$ cat src/rtl/mlp_pkg.sv
// mlp_pkg: shared sizes, FSM state type and default Q8.8 network constants.
package mlp_pkg;
  localparam int W = 16;
  localparam int IN_N = 2;
  localparam int HID_N = 3;
  typedef enum logic [2:0] {IDLE, L1_MAC, L1_WB, L2_MAC, L2_WB, DONE} state_t;
  // Vectors are packed with element 0 in the least significant slot; W1 is row-major [j][k].
  localparam logic [IN_N*W-1:0] X = {16'h0200, 16'h0100};
  localparam logic [HID_N*IN_N*W-1:0] W1 = {16'hFF00, 16'hFF00, 16'h0080, 16'hFF00, 16'h0040, 16'h0080};
  localparam logic [HID_N*W-1:0] B1 = {16'h0000, 16'h0040, 16'h0000};
  localparam logic [HID_N*W-1:0] W2 = {16'h0100, 16'h0200, 16'h0100};
  localparam logic [W-1:0] B2 = 16'h0080;
endpackage

$ cat src/rtl/mac_unit.sv
// mac_unit: signed multiply-accumulate with Q8.8 rescale and 16-bit saturation.
module mac_unit #(
  parameter int W = 16
) (
  input  logic                  clk,
  input  logic                  rst,
  input  logic                  load,
  input  logic                  mac,
  input  logic signed [2*W-1:0] init,
  input  logic signed [W-1:0]   a,
  input  logic signed [W-1:0]   b,
  output logic        [W-1:0]   res
);
  localparam logic signed [2*W-1:0] MAXV = {{(W+1){1'b0}}, {(W-1){1'b1}}};
  localparam logic signed [2*W-1:0] MINV = ~MAXV;
  logic signed [2*W-1:0] acc, prod, sh;
  assign prod = (2*W)'(a) * (2*W)'(b);
  assign sh = acc >>> 8;
  assign res = sh > MAXV ? MAXV[W-1:0] : sh < MINV ? MINV[W-1:0] : sh[W-1:0];
  always_ff @(posedge clk)
    if (rst) acc <= '0;
    else if (load) acc <= init;
    else if (mac) acc <= acc + prod;
endmodule

$ cat src/rtl/top.sv
// top: sequential IN_N -> HID_N -> 1 MLP inference on constant operands.
// Define MLP_RELU_EN to apply ReLU on the hidden layer (identity otherwise).
module top #(
  parameter int W = mlp_pkg::W,
  parameter int IN_N = mlp_pkg::IN_N,
  parameter int HID_N = mlp_pkg::HID_N,
  parameter logic [IN_N*W-1:0] X_C = mlp_pkg::X,
  parameter logic [HID_N*IN_N*W-1:0] W1_C = mlp_pkg::W1,
  parameter logic [HID_N*W-1:0] B1_C = mlp_pkg::B1,
  parameter logic [HID_N*W-1:0] W2_C = mlp_pkg::W2,
  parameter logic [W-1:0] B2_C = mlp_pkg::B2
) (
  input  logic         clk,
  input  logic         rst,
  input  logic         run,
  output logic [W-1:0] out,
  output logic         finished
);
  import mlp_pkg::*;
  state_t state;
  logic [31:0] j, k;
  logic [HID_N*W-1:0] h;
  logic signed [2*W-1:0] init;
  logic signed [W-1:0] a, b;
  logic [W-1:0] res, act;
  logic load, mac;
  function automatic logic signed [2*W-1:0] q16(input logic [W-1:0] v);
    return {{W{v[W-1]}}, v} << 8;
  endfunction
`ifdef MLP_RELU_EN
  assign act = res[W-1] ? '0 : res;
`else
  assign act = res;
`endif
  // Bias for the next neuron (or the output layer) is preloaded on each writeback.
  assign load = (state == IDLE && run) || state == L1_WB;
  assign mac = state == L1_MAC || state == L2_MAC;
  assign init = state == IDLE ? q16(B1_C[W-1:0]) : j == HID_N - 1 ? q16(B2_C) : q16(B1_C[(j+1)*W +: W]);
  assign a = state == L2_MAC ? h[k*W +: W] : X_C[k*W +: W];
  assign b = state == L2_MAC ? W2_C[k*W +: W] : W1_C[(j*IN_N+k)*W +: W];
  mac_unit #(.W(W)) u_mac (
    .clk(clk), .rst(rst), .load(load), .mac(mac), .init(init), .a(a), .b(b), .res(res)
  );
  always_ff @(posedge clk)
    if (rst) begin
      state <= IDLE;
      j <= '0;
      k <= '0;
      h <= '0;
      out <= '0;
      finished <= 1'b0;
    end else if (!run) begin
      state <= IDLE;
      j <= '0;
      k <= '0;
      finished <= 1'b0;
    end else
      case (state)
        IDLE: begin
          state <= L1_MAC;
          j <= '0;
          k <= '0;
        end
        L1_MAC: begin
          k <= k + 1;
          if (k == IN_N - 1) state <= L1_WB;
        end
        L1_WB: begin
          h[j*W +: W] <= act;
          k <= '0;
          j <= j == HID_N - 1 ? '0 : j + 1;
          state <= j == HID_N - 1 ? L2_MAC : L1_MAC;
        end
        L2_MAC: begin
          k <= k + 1;
          if (k == HID_N - 1) state <= L2_WB;
        end
        L2_WB: begin
          out <= res;
          finished <= 1'b1;
          state <= DONE;
        end
        default: state <= DONE;
      endcase
endmodule

$ cat config.mk
export PLATFORM = ihp-sg13g2
export DESIGN_NAME = top
export DESIGN_NICKNAME = d
export VERILOG_FILES = /design/src/rtl/mlp_pkg.sv /design/src/rtl/mac_unit.sv /design/src/rtl/top.sv
export SDC_FILE = /design/constraint.sdc
export NUM_CORES = 1
export LEC_CHECK = 0
export BUFFER_PORTS_ARGS = -buffer_cell sg13g2_buf_2
export CAP_MARGIN = 20
export CORE_MARGIN = 35
export CORE_UTILIZATION = 60
export CTS_CLUSTER_DIAMETER = 100
export DETAILED_ROUTE_END_ITERATION = 6
export PLACE_DENSITY_LB_ADDON = 0.08
export SYNTH_ARGS = -nofsm -noshare
export SYNTH_HDL_FRONTEND = slang
export SYNTH_SLANG_ARGS = --single-unit
$ cat constraint.sdc
create_clock -name clk -period 3.42 [get_ports clk]
set_input_delay 0.513 -clock clk [delete_from_list [all_inputs] [get_ports clk]]
set_output_delay 0.513 -clock clk [all_outputs]
set_load 0.02 [all_outputs]
; ---- Word-level counts from Yosys, hierarchy flattened
; Cells that the tools add are included.
[totals]
ff_bits = 164
[op_classes]
reduce_logical = 13
add_sub_neg = 5
bitwise_logic = 1
magnitude_cmp = 2
n_mul = 1
shifts = 7
eq_ne = 9
mux = 16
[op_table]
columns = operator, count
row1 = $mux 32, 5
row2 = $pmux 32 s2, 2
row3 = $shiftx 48x33->16 const A, 2
row4 = $shiftx 96x33->16 const A, 1
row5 = $add 32x1->32 const B, 2
row6 = $eq 32x2->1 const B, 2
row7 = $mux 16, 4
row8 = $bwmux 48, 1
row9 = $shift 16x34->48 const A, 1
row10 = $shiftx 16x34->48, 1
row11 = $shiftx 48x33->16, 1
row12 = $neg 32->34, 1
row13 = $shiftx 32x33->16 const A, 1
row14 = $add 32x32->32, 1
row15 = $eq 32x1->1 const B, 1
row16 = $mul 16x16->32, 1
row17 = $add 28x28->28, 1
row18 = $gt 24x16->1 const B, 1
row19 = $lt 24x16->1 const B, 1
row20 = $pmux 3 s4, 1
row21 = $eq 3x2->1 const B, 2
row22 = $mux 3, 2
row23 = $reduce_and 2->1, 3
row24 = $reduce_bool 2->1, 3
row25 = 9 further kinds, 13

; ---- Depth between registers and ports, before layout
; Gate-level depths: netlist of the first run.
[depth]
ltp_word = 7
depth_mapped = 19

; ---- By module
; Synthesis of the first run repeated with hierarchy kept, for this count alone.
[unflattened]
hier_cells = 4083
hier_area_um2 = 47537.4
[by_module_without_submodules]
columns = mod, area_per_inst_um2, instances, seq_area_each_um2, cells_each
row1 = mac_unit, 32538.8, 1, 1567.6, 3072
row2 = top, 14998.6, 1, 6466.5, 1011

; ---- Worst setup path after synthesis of the first run
; OpenSTA, ideal clock, no wires.
[synth_timing]
kind = reg-to-reg
start = register state[1]
end = register u_mac.acc[30]
setup_time_ns = 0.119
path_slack_ns = 1.053
arrival_ns = 2.248
t_required_ns = 3.301
path_stages_with_launch = 18
period_less_slack_ns = 2.367
cell_sequence = dfrbpq_1 buf_8 nand3b_1 buf_4 buf_8 nand2b_2 a221oi_1 buf_4 nor2_1 a221oi_1 xnor2_1 o21ai_1 a221oi_1 and3_1 nor3_1 a22oi_1 mux2_1 a21o_1
[synth_between]
elab_chain_len = 6
elab_cells_between_ends = 15
cone_classes = 1 x add/sub / 1 x mul / 3 x eq/ne / 5 x mux / 5 x reduce/logical
[synth_lines]
columns = item, line_no
row1 = from (decl), top.sv:20  ; state_t state;
row2 = from (signal assigned), top.sv:72  ; state <= j == HID_N - 1 ? L2_MAC : L1_MAC;
row3 = $eq 3x2->1, "top.sv:37, top.sv:39, top.sv:40"
row4 = $mux 16 (on tied branches), "top.sv:39, top.sv:40"
row5 = $mul 16x16->32, mac_unit.sv:17  ; assign prod = (2*W)'(a) * (2*W)'(b);
row6 = $add 32x32->32, mac_unit.sv:23  ; else if (mac) acc <= acc + prod;
row7 = $mux 32, mac_unit.sv:23
row8 = $mux 32, mac_unit.sv:22  ; else if (load) acc <= init;
row9 = to (signal assigned), mac_unit.sv:22
row10 = to (signal assigned), mac_unit.sv:23
row11 = to (decl), mac_unit.sv:16  ; logic signed [2*W-1:0] acc, prod, sh;
; Parallel ways exist; a longest one is shown, timed or not. The select of a mux whose other input is x is not followed.
; A chain may end at the register's enable or synchronous reset.

; ---- Worst setup path after layout of the first run
[layout_timing]
start = register k[2]
end = register u_mac.acc[30]
[layout_between]
elab_chain_len = 7
elab_cells_between_ends = 11
cone_classes = 2 x add/sub / 1 x mul / 4 x shift / 4 x mux
[layout_lines]
columns = item, line_no
row1 = from (decl), top.sv:21  ; logic [31:0] j, k;
row2 = from (signal assigned), top.sv:65  ; k <= k + 1;
row3 = from (signal assigned), top.sv:75  ; k <= k + 1;
row4 = $add 28x28->28, top.sv:40  ; assign b = state == L2_MAC ? W2_C[k*W +: W] : W1_C[(j*IN_N+k)*W +: W];
row5 = $shiftx 96x33->16, top.sv:40
row6 = $mux 16, top.sv:40
row7 = $mul 16x16->32 (*), mac_unit.sv:17
row8 = $add 32x32->32 (*), mac_unit.sv:23
row9 = $mux 32 (*), mac_unit.sv:23
row10 = $mux 32 (*), mac_unit.sv:22
; Every way passes the cells marked *; elsewhere a longest branch is shown, timed or not. The select of a mux whose other input is x is not followed.

==> results.yml, run 1 <==
run_status:
  status: "finished, violations left"
  violations: "fanout limit"
sta:
  slew_violations: 0
  period_needed_ns: 3.141
  fmax_mhz: 318.3
  rsz0062_at_grt: "false"
  slew_headroom_pct: 81.46
  setup_tns_ns: 0
  drv_fanout: 1
  fin_skew_ns: 0.007604
  setup_viol: 0
  fin_crit_sh_pct: 91.85
  hold_viol: 0
  tightest_slew_ns: 0.4648
clocking:
  postCtsSetupBuffers: 0
  cts_resized: 0
  cts-root-to-sink-buffers: 3
  cts_buffers: 49
  clkSinkCount: 156
  cts_hold_buf: 0
  clk_pin_slew_worst_paths_ns: 0.03
  clk_latency_ns: 0.37
  ctsHtreeMaxLevel: 5
  clock-root-buffer: "buf_8"
  cts_tree: "done"
power_and_ir_drop:
  vdd_drop_max_mv: 3.862
  p_leak_nw: 766.1
  power.density_nw_per_um2: 201.5
worst_hold_path:
  hold_path.class: "reg2reg"
  hp-start: "finished"
critical_path:
  crit_type: "reg2reg"
  critPathLaunch: "k[2]"
  worstSetupEndpointType: "flip-flop"
  start_kind: "flip-flop"
  crit_fanout: 8
  arrival_ns: 3.40
  r2r-start: "k[2]"
  cp.required_ns: 3.67
global_routing:
  antenna_found_initial: 0
  grt_overflow: 0
  grt_use_total_pct: 8.541
  grt_max_degree: 17
  grt_busiest_layer: "Metal2"
  use_metal2_pct: 21.91
  grt_first_pass_wirelength_mm: 68.90
  gr-usage-metal4_pct: 0.6170
  grt_pass1_vias: 10880
  metal3_usage_pct: 12.64
layout:
  diodes: 0
  final_nets: 1751
  area_growth_pct: 11.15
  drive_gt1_share_pct: 4.743
  finalCoreUtilization_pct: 68.88
die:
  dieArea_um2: 66080
  die_h_um: 257.1
  boundaryPins: 20
  die_width_um: 257.1
  row_count: 48
  core_um2: 33880
  nWellTaps: 0
  initial_core_util_pct: 61.97
yosys:
  netlist_area_um2: 20990
  synth_cells: 1561
  synth_cell_types: 36
  ys_warn_count: 1
  synth_seq_cells: 156
  synth_ff_type: "dfrbpq_1"
  synth.largest_area_cell: "dfrbpq_1"
  synth_top_area_share_pct: 36.41
  synthTopCellsByCount: "nor2_1, dfrbpq_1, a21oi_1"
  ys_seq_area_share_pct: 36.41
  synth_area_per_cell_um2: 13.45
  synth.most_common_cell: "nor2_1"
  netlist_top_cells_area: "dfrbpq_1, nor2_1, a21oi_1, nor3_1, buf_1"
drt:
  drc: 0
  via_count: 11410
  postRouteWirelength_mm: 42.89
  wl_metal2_mm: 22.10
  wl_per_cell_um: 24.51
  antenna_left: 0
  viasPerCell: 6.519
  wl_metal3_mm: 17.55
  firstDrtPassIters: 5
  route.metal4.wl_mm: 3.168
  drt_iter0_markers: 829
placed_design:
  numPortBuffers: 19
  hpwl_mm: 33.00
  gp_congestion: 0.5386
run:
  drv_cap: 0
## area by class of cell
cell class / instances / area, µm²
timing repair buffer: 149 / 1127
tie: 156 / 1132
clock inverter: 4 / 21.77
inverter: 50 / 272.2
fill: 1697 / 10540
clock buffer: 49 / 1504
multi-input combinational: 1186 / 11640
sequential: 156 / 7642
## routing by layer
metal | part of all wire, % | vias to the layer above
Metal1 | - | 5776
Metal2 | 52 | 5134
Metal3 | 41 | 489
Metal4 | 7.4 | 10
Metal5 | 0.18 | -
## through the flow
stage               worst slack (ns)  area (µm²)  total power, W  hold slack (ns)  std cells
finish                        0.2786       23340        0.004703           0.2894       1750
global route                 0.01500       23340        0.004828           0.3150       1750
CTS                           0.3501       23340        0.004719           0.2933       1750
detailed placement            0.3909       21810        0.002663           0.2871       1697
global placement              0.4601       21810        0.002662           0.2746       1697
floorplan                      1.053       22120        0.002618           0.2823       1716
## cell families after synthesis
| logic type | synth area share [%] |
|---|---|
| AO/OA/AOI/OAI | 19.41 |
| XOR/XNOR | 3.181 |
| buffers and inverters | 8.142 |
| flip-flops | 36.41 |
| multiplexers | 3.803 |
| other | 0.03457 |
| AND/OR/NAND/NOR | 29.03 |
## flip-flops by register name, indices dropped and copies added, names as in the netlist
signal / count
state: 3
k: 32
h: 48
j: 32
u_mac.acc: 24
finished: 1
out: 16
## cell usage in the layout, fill, tap and decap left out, drive strengths merged
cell type	count
nor4	25
mux2	44
and2	36
inv	54
dfrbpq	156
or3	8
nor2	261
nor2b	24
buf	198
tiehi	156
o21ai	91
a22oi	80
and4	10
a21oi	141
nand4	26
nand3b	11
a21o	47
or4	6
and3	17
or2	17
nand3	40
nor3	108
nand2b	24
nand2	90
xnor2	37
xor2	9
a221oi	34
## power by group
| group | internal, W | total (W) | switching [W] |
|---|---|---|---|
| clock network | 0.00139 | 0.00206 | 0.000665 |
| registers | 0.00248 | 0.00248 | 0.00000511 |
| logic | 0.0000413 | 0.000164 | 0.000123 |
## critical path, cell delays in order (launching register included)
cell,delay (ns)
dfrbpq_1,0.22
buf_2,0.15
buf_2,0.12
or2_1,0.10
a221oi_1,0.10
o21ai_1,0.16
nand4_1,0.31
buf_2,0.22
buf_1,0.15
a21oi_1,0.13
a221oi_1,0.19
a221oi_1,0.28
nand2_1,0.15
nor2_1,0.15
a221oi_1,0.16
a22oi_1,0.14
mux2_1,0.18
a21o_1,0.10
## path summary, 6_finish.rpt
kind                   end  slack [ns]  cells after the start
max          u_mac.acc[30]        0.28                     17
max reg2reg  u_mac.acc[30]        0.28                     17
min               finished        0.29                      2
min reg2reg       finished        0.29                      2
Power figures use the tool's default switching activity.
==> inputs of run 2 (changes only) <==
Settings changed: PLACE_DENSITY from default to 0.74, PLACE_DENSITY_LB_ADDON 0.08 to default.
==> results.yml, run 2 (same netlist as run 1, synthesis figures left out) <==
global_routing:
  grt_max_degree: 17
  grt_pass1_vias: 10900
  grt_overflow: 0
  grt_use_total_pct: 8.472
  grt_first_pass_wirelength_mm: 68.28
  antenna_found_initial: 0
die:
  row_count: 48
  boundaryPins: 20
  die_h_um: 257.1
  dieArea_um2: 66080
  nWellTaps: 0
  initial_core_util_pct: 61.97
  core_um2: 33880
  die_width_um: 257.1
sta:
  fin_crit_sh_pct: 92.33
  drv_fanout: 1
  fmax_mhz: 316.7
  rsz0062_at_grt: "false"
  slew_violations: 0
  hold_viol: 0
  tightest_slew_ns: 0.5337
  setup_tns_ns: 0
  fin_skew_ns: 0.009948
  setup_viol: 0
  period_needed_ns: 3.158
  slew_headroom_pct: 78.71
critical_path:
  cp.buffers_inverters: 2
  cp_slowest_stage_delay_ns: 0.32
  start_kind: "flip-flop"
  path_cells: "nand3b_1 > buf_1 > nand2b_1 > o21ai_1 > inv_1 > a221oi_1 > a221oi_1 > or4_1 > a221oi_1 > and3_1 > nor3_1 > a22oi_1 > mux2_1 > a21o_1"
  crit_family: "compound AO/OA/AOI/OAI gates"
  cp.required_ns: 3.68
  arrival_ns: 3.41
  crit_top_cell: "a221oi_1"
  worstSetupEndpointType: "flip-flop"
  cpMaxStageDelayCell: "a221oi_1"
  crit_type: "reg2reg"
  crit_fanout: 8
drt:
  drc: 0
  postRouteWirelength_mm: 42.59
  wl_metal2_mm: 22.75
  antenna_left: 0
  drt_iter0_markers: 961
  route.metal4.wl_mm: 2.632
  wl_metal3_mm: 17.12
  via_count: 11380
  viasPerCell: 6.496
  wl_per_cell_um: 24.33
  firstDrtPassIters: 5
layout:
  area_growth_pct: 11.14
  drive_gt1_share_pct: 4.455
  finalCoreUtilization_pct: 68.87
  diodes: 0
  final_nets: 1752
  largest_register_ff_count: 48
  top_register: "h"
  largestRegisters: "h (48), j (32), k (32)"
  layout_commonest_cell: "nor2_1"
  fill_cells: 1721
  layout_common_cells: "nor2_1, dfrbpq_1, tiehi, a21oi_1, buf_1"
placed_design:
  numPortBuffers: 19
  hpwl_mm: 32.52
  gp_congestion: 0.5154
clocking:
  ctsHtreeMaxLevel: 5
  cts-root-to-sink-buffers: 3
  cts_tree: "done"
  cts_buffers: 49
  clk_latency_ns: 0.37
  clk_pin_slew_worst_paths_ns: 0.03
  cts_hold_buf: 0
  clkSinkCount: 156
  cts_resized: 0
  postCtsSetupBuffers: 0
  clock-root-buffer: "buf_8"
power_and_ir_drop:
  power.density_nw_per_um2: 201.4
  vdd_drop_max_mv: 9.399
  p_leak_nw: 764.6
worst_hold_path:
  hold_path.class: "reg2reg"
run_status:
  status: "finished, violations left"
  violations: "fanout limit"
run:
  drv_cap: 0
-- run 2: cell types whose count changed in the layout (fill, tap and decap cells not counted) --
cell   previous run  this run
buf_2            25        20
buf_1           124       130
-- run 2: metal layers --
| layer | vias up | part of all wire [%] | global-route usage (%) |
|---|---|---|---|
| Metal2 | 5174 | 53 | 22.21 |
| Metal5 | - | 0.20 | 0.04188 |
| Metal4 | 12 | 6.2 | 0.5586 |
| Metal3 | 406 | 40 | 12.16 |
| Metal1 | 5783 | - | - |
-- run 2: power by group --
| part | switching (W) | internal, W | total [W] |
|---|---|---|---|
| combinational | 0.000124 | 0.0000414 | 0.000166 |
| clock | 0.000660 | 0.00139 | 0.00205 |
| sequential | 0.00000554 | 0.00248 | 0.00248 |
| total | 0.000790 | 0.00391 | 0.00470 |
-- run 2: worst paths after layout --
path	to	depth (start not counted)	start	slack (ns)
worst max register to register	u_mac.acc[30]	14	state[2]	0.26
worst min register to register	finished	2	finished	0.29
worst max-delay path	u_mac.acc[30]	14	state[2]	0.26
worst min-delay path	finished	2	finished	0.29
-- run 2: metrics by stage --
stage / power (W) / instance area (µm²) / setup slack, ns / instances / hold WS (ns)
after floorplan: 0.002618 / 22120 / 1.053 / 1716 / 0.2823
after global placement: 0.002664 / 21810 / 0.4681 / 1698 / 0.2772
after detailed placement: 0.002665 / 21810 / 0.3874 / 1698 / 0.2812
after CTS: 0.004708 / 23330 / 0.3882 / 1751 / 0.2887
after global routing: 0.004820 / 23330 / 0.03942 / 1751 / 0.3138
final: 0.004700 / 23330 / 0.2624 / 1751 / 0.2878
-- run 2: tightest hold or removal path: stages, from the launching register on --
cell and delay [ns]:
dfrbpq_1 0.18, a21oi_1 0.04, nor2_1 0.03
-- run 2: layout make-up --
class | count | area [µm²] | area share [%]
timing repair buffer | 150 | 1125 | 4.821
inverter | 50 | 272.2 | 1.166
tie | 156 | 1132 | 4.852
clock buffer | 49 | 1504 | 6.446
sequential | 156 | 7642 | 32.75
clock inverter | 4 | 21.77 | 0.09331
multi-input combinational | 1186 | 11640 | 49.87
==> inputs of run 3 (changes only) <==
Clock period 3.42 ns to 3.5 ns, I/O delays scaled along.
==> results.yml, run 3 (same netlist as run 1, synthesis figures left out) <==
run_status:
  status: "finished, violations left"
  violations: "fanout limit"
sta:
  fin_skew_ns: 0.01703
  rsz0062_at_grt: "false"
  setup_viol: 0
  setup_tns_ns: 0
  drv_fanout: 1
  fmax_mhz: 321.8
  fin_ws_ns: 0.3922
  tightest_slew_ns: 0.5616
  fin_crit_sh_pct: 88.80
  period_needed_ns: 3.108
  slew_headroom_pct: 77.60
  hold_viol: 0
  slew_violations: 0
placed_design:
  hpwl_mm: 32.35
  preCtsSetupSlack_ns: 0.4613
  gp_congestion: 0.5319
  post_dp_cell_area_um2: 21790
  numPortBuffers: 19
global_routing:
  gr-usage-metal4_pct: 0.3637
  grt_max_degree: 17
  grt_use_total_pct: 8.317
  grt_first_pass_wirelength_mm: 67.55
  metal3_usage_pct: 12.38
  grt_overflow: 0
  antenna_found_initial: 0
  use_metal2_pct: 21.49
  grt_busiest_layer: "Metal2"
  grt_pass1_vias: 10910
critical_path:
  start_kind: "flip-flop"
  worstRegToRegCells: 16
  crit_fanout: 8
  rrSetupSlack_ns: 0.39
  cp.required_ns: 3.72
  arrival_ns: 3.33
  crit_type: "reg2reg"
  worstSetupEndpointType: "flip-flop"
  reg2reg_to: "u_mac.acc[28]"
  r2r-start: "k[3]"
clocking:
  cts_hold_buf: 0
  cts_tree: "done"
  clkSinkCount: 156
  clk_latency_ns: 0.38
  cts-root-to-sink-buffers: 3
  postCtsSetupBuffers: 0
  cts_resized: 0
  cts_buffers: 49
  clock-root-buffer: "buf_8"
  clk_pin_slew_worst_paths_ns: 0.03
  ctsHtreeMaxLevel: 5
layout:
  top_register: "h"
  final_nets: 1750
  drive_gt1_share_pct: 4.517
  diodes: 0
  largestRegisters: "h (48), j (32), k (32)"
  area_growth_pct: 11.08
  layout_commonest_cell: "nor2_1"
  fill_cells: 1728
  layout_common_cells: "nor2_1, dfrbpq_1, tiehi, a21oi_1, buf_1"
  stdcell_area_um2: 23320
  largest_register_ff_count: 48
  finalCoreUtilization_pct: 68.84
power_and_ir_drop:
  p_leak_nw: 760.1
  power_w: 0.004585
  power.density_nw_per_um2: 196.6
  vdd_drop_max_mv: 3.390
drt:
  postRouteWirelength_mm: 42.07
  via_count: 11340
  wl_per_cell_um: 24.05
  firstDrtPassIters: 5
  antenna_left: 0
  drt_iter0_markers: 862
  viasPerCell: 6.483
  drc: 0
die:
  core_um2: 33880
  dieArea_um2: 66080
  row_count: 48
  nWellTaps: 0
  die_h_um: 257.1
  die_width_um: 257.1
  initial_core_util_pct: 61.97
  boundaryPins: 20
worst_hold_path:
  hold_end: "finished"
  hp-start: "finished"
  hold_depth: 2
  hold_path.class: "reg2reg"
run:
  drv_cap: 0
## run 3: changes by cell type in the layout (fill, tap and decap cells not counted)
cell	previous run	this run
buf_1	130	127
buf_2	20	21
## run 3: where the power goes
part | switching (W) | internal, W
sequential | 0.00000540 | 0.00242
combinational | 0.000120 | 0.0000406
clock | 0.000639 | 0.00136
total | 0.000764 | 0.00382
## run 3: through the flow
| stage | cells | hold slack [ns] |
|---|---|---|
| floorplan | 1716 | 0.2823 |
| global placement | 1696 | 0.2764 |
| detailed placement | 1696 | 0.2812 |
| CTS | 1749 | 0.2872 |
| global route | 1749 | 0.3075 |
| finish | 1749 | 0.2825 |
## run 3: final cells by class
class                           instances  area (µm²)  share of cell area, %
Clock buffer                           49        1504                  6.450
Clock inverter                          4       21.77                0.09336
Inverter                               50       272.2                  1.167
Multi-Input combinational cell       1186       11640                  49.89
Sequential cell                       156        7642                  32.77
Tie cell                              156        1132                  4.855
Timing Repair Buffer                  148        1112                  4.769
## run 3: how the worst max path moves through the flow
stage	to	cells after the start	startpoint	slack, ns
3_5_place_dp	u_mac.acc[28]	16	k[3]	0.46
4_1_cts	u_mac.acc[28]	16	k[3]	0.43
6_report	u_mac.acc[28]	16	k[3]	0.39
5_1_grt	u_mac.acc[30]	17	k[1]	0.05
2_1_floorplan	u_mac.acc[30]	17	state[1]	1.13
3_3_place_gp	u_mac.acc[30]	16	k[3]	0.56
## run 3: critical path: stages, from the launching register on
cell and delay [ns]:
dfrbpq_1 0.23, buf_1 0.21, xor2_1 0.18, nand2_1 0.07, mux2_1 0.19, nor4_2 0.37, buf_1 0.23, buf_1 0.15
nor2_1 0.07, xnor2_1 0.23, xnor2_1 0.21, a221oi_1 0.14, a21o_1 0.17, nor2_1 0.14, a22oi_1 0.13, nand2b_1 0.11
a221oi_1 0.16
## run 3: metal layers
metal / vias up / wire length, µm
Metal1: 5782 / -
Metal2: 5104 / 22080
Metal3: 446 / 17250
Metal4: 7 / 2664
Metal5: - / 73
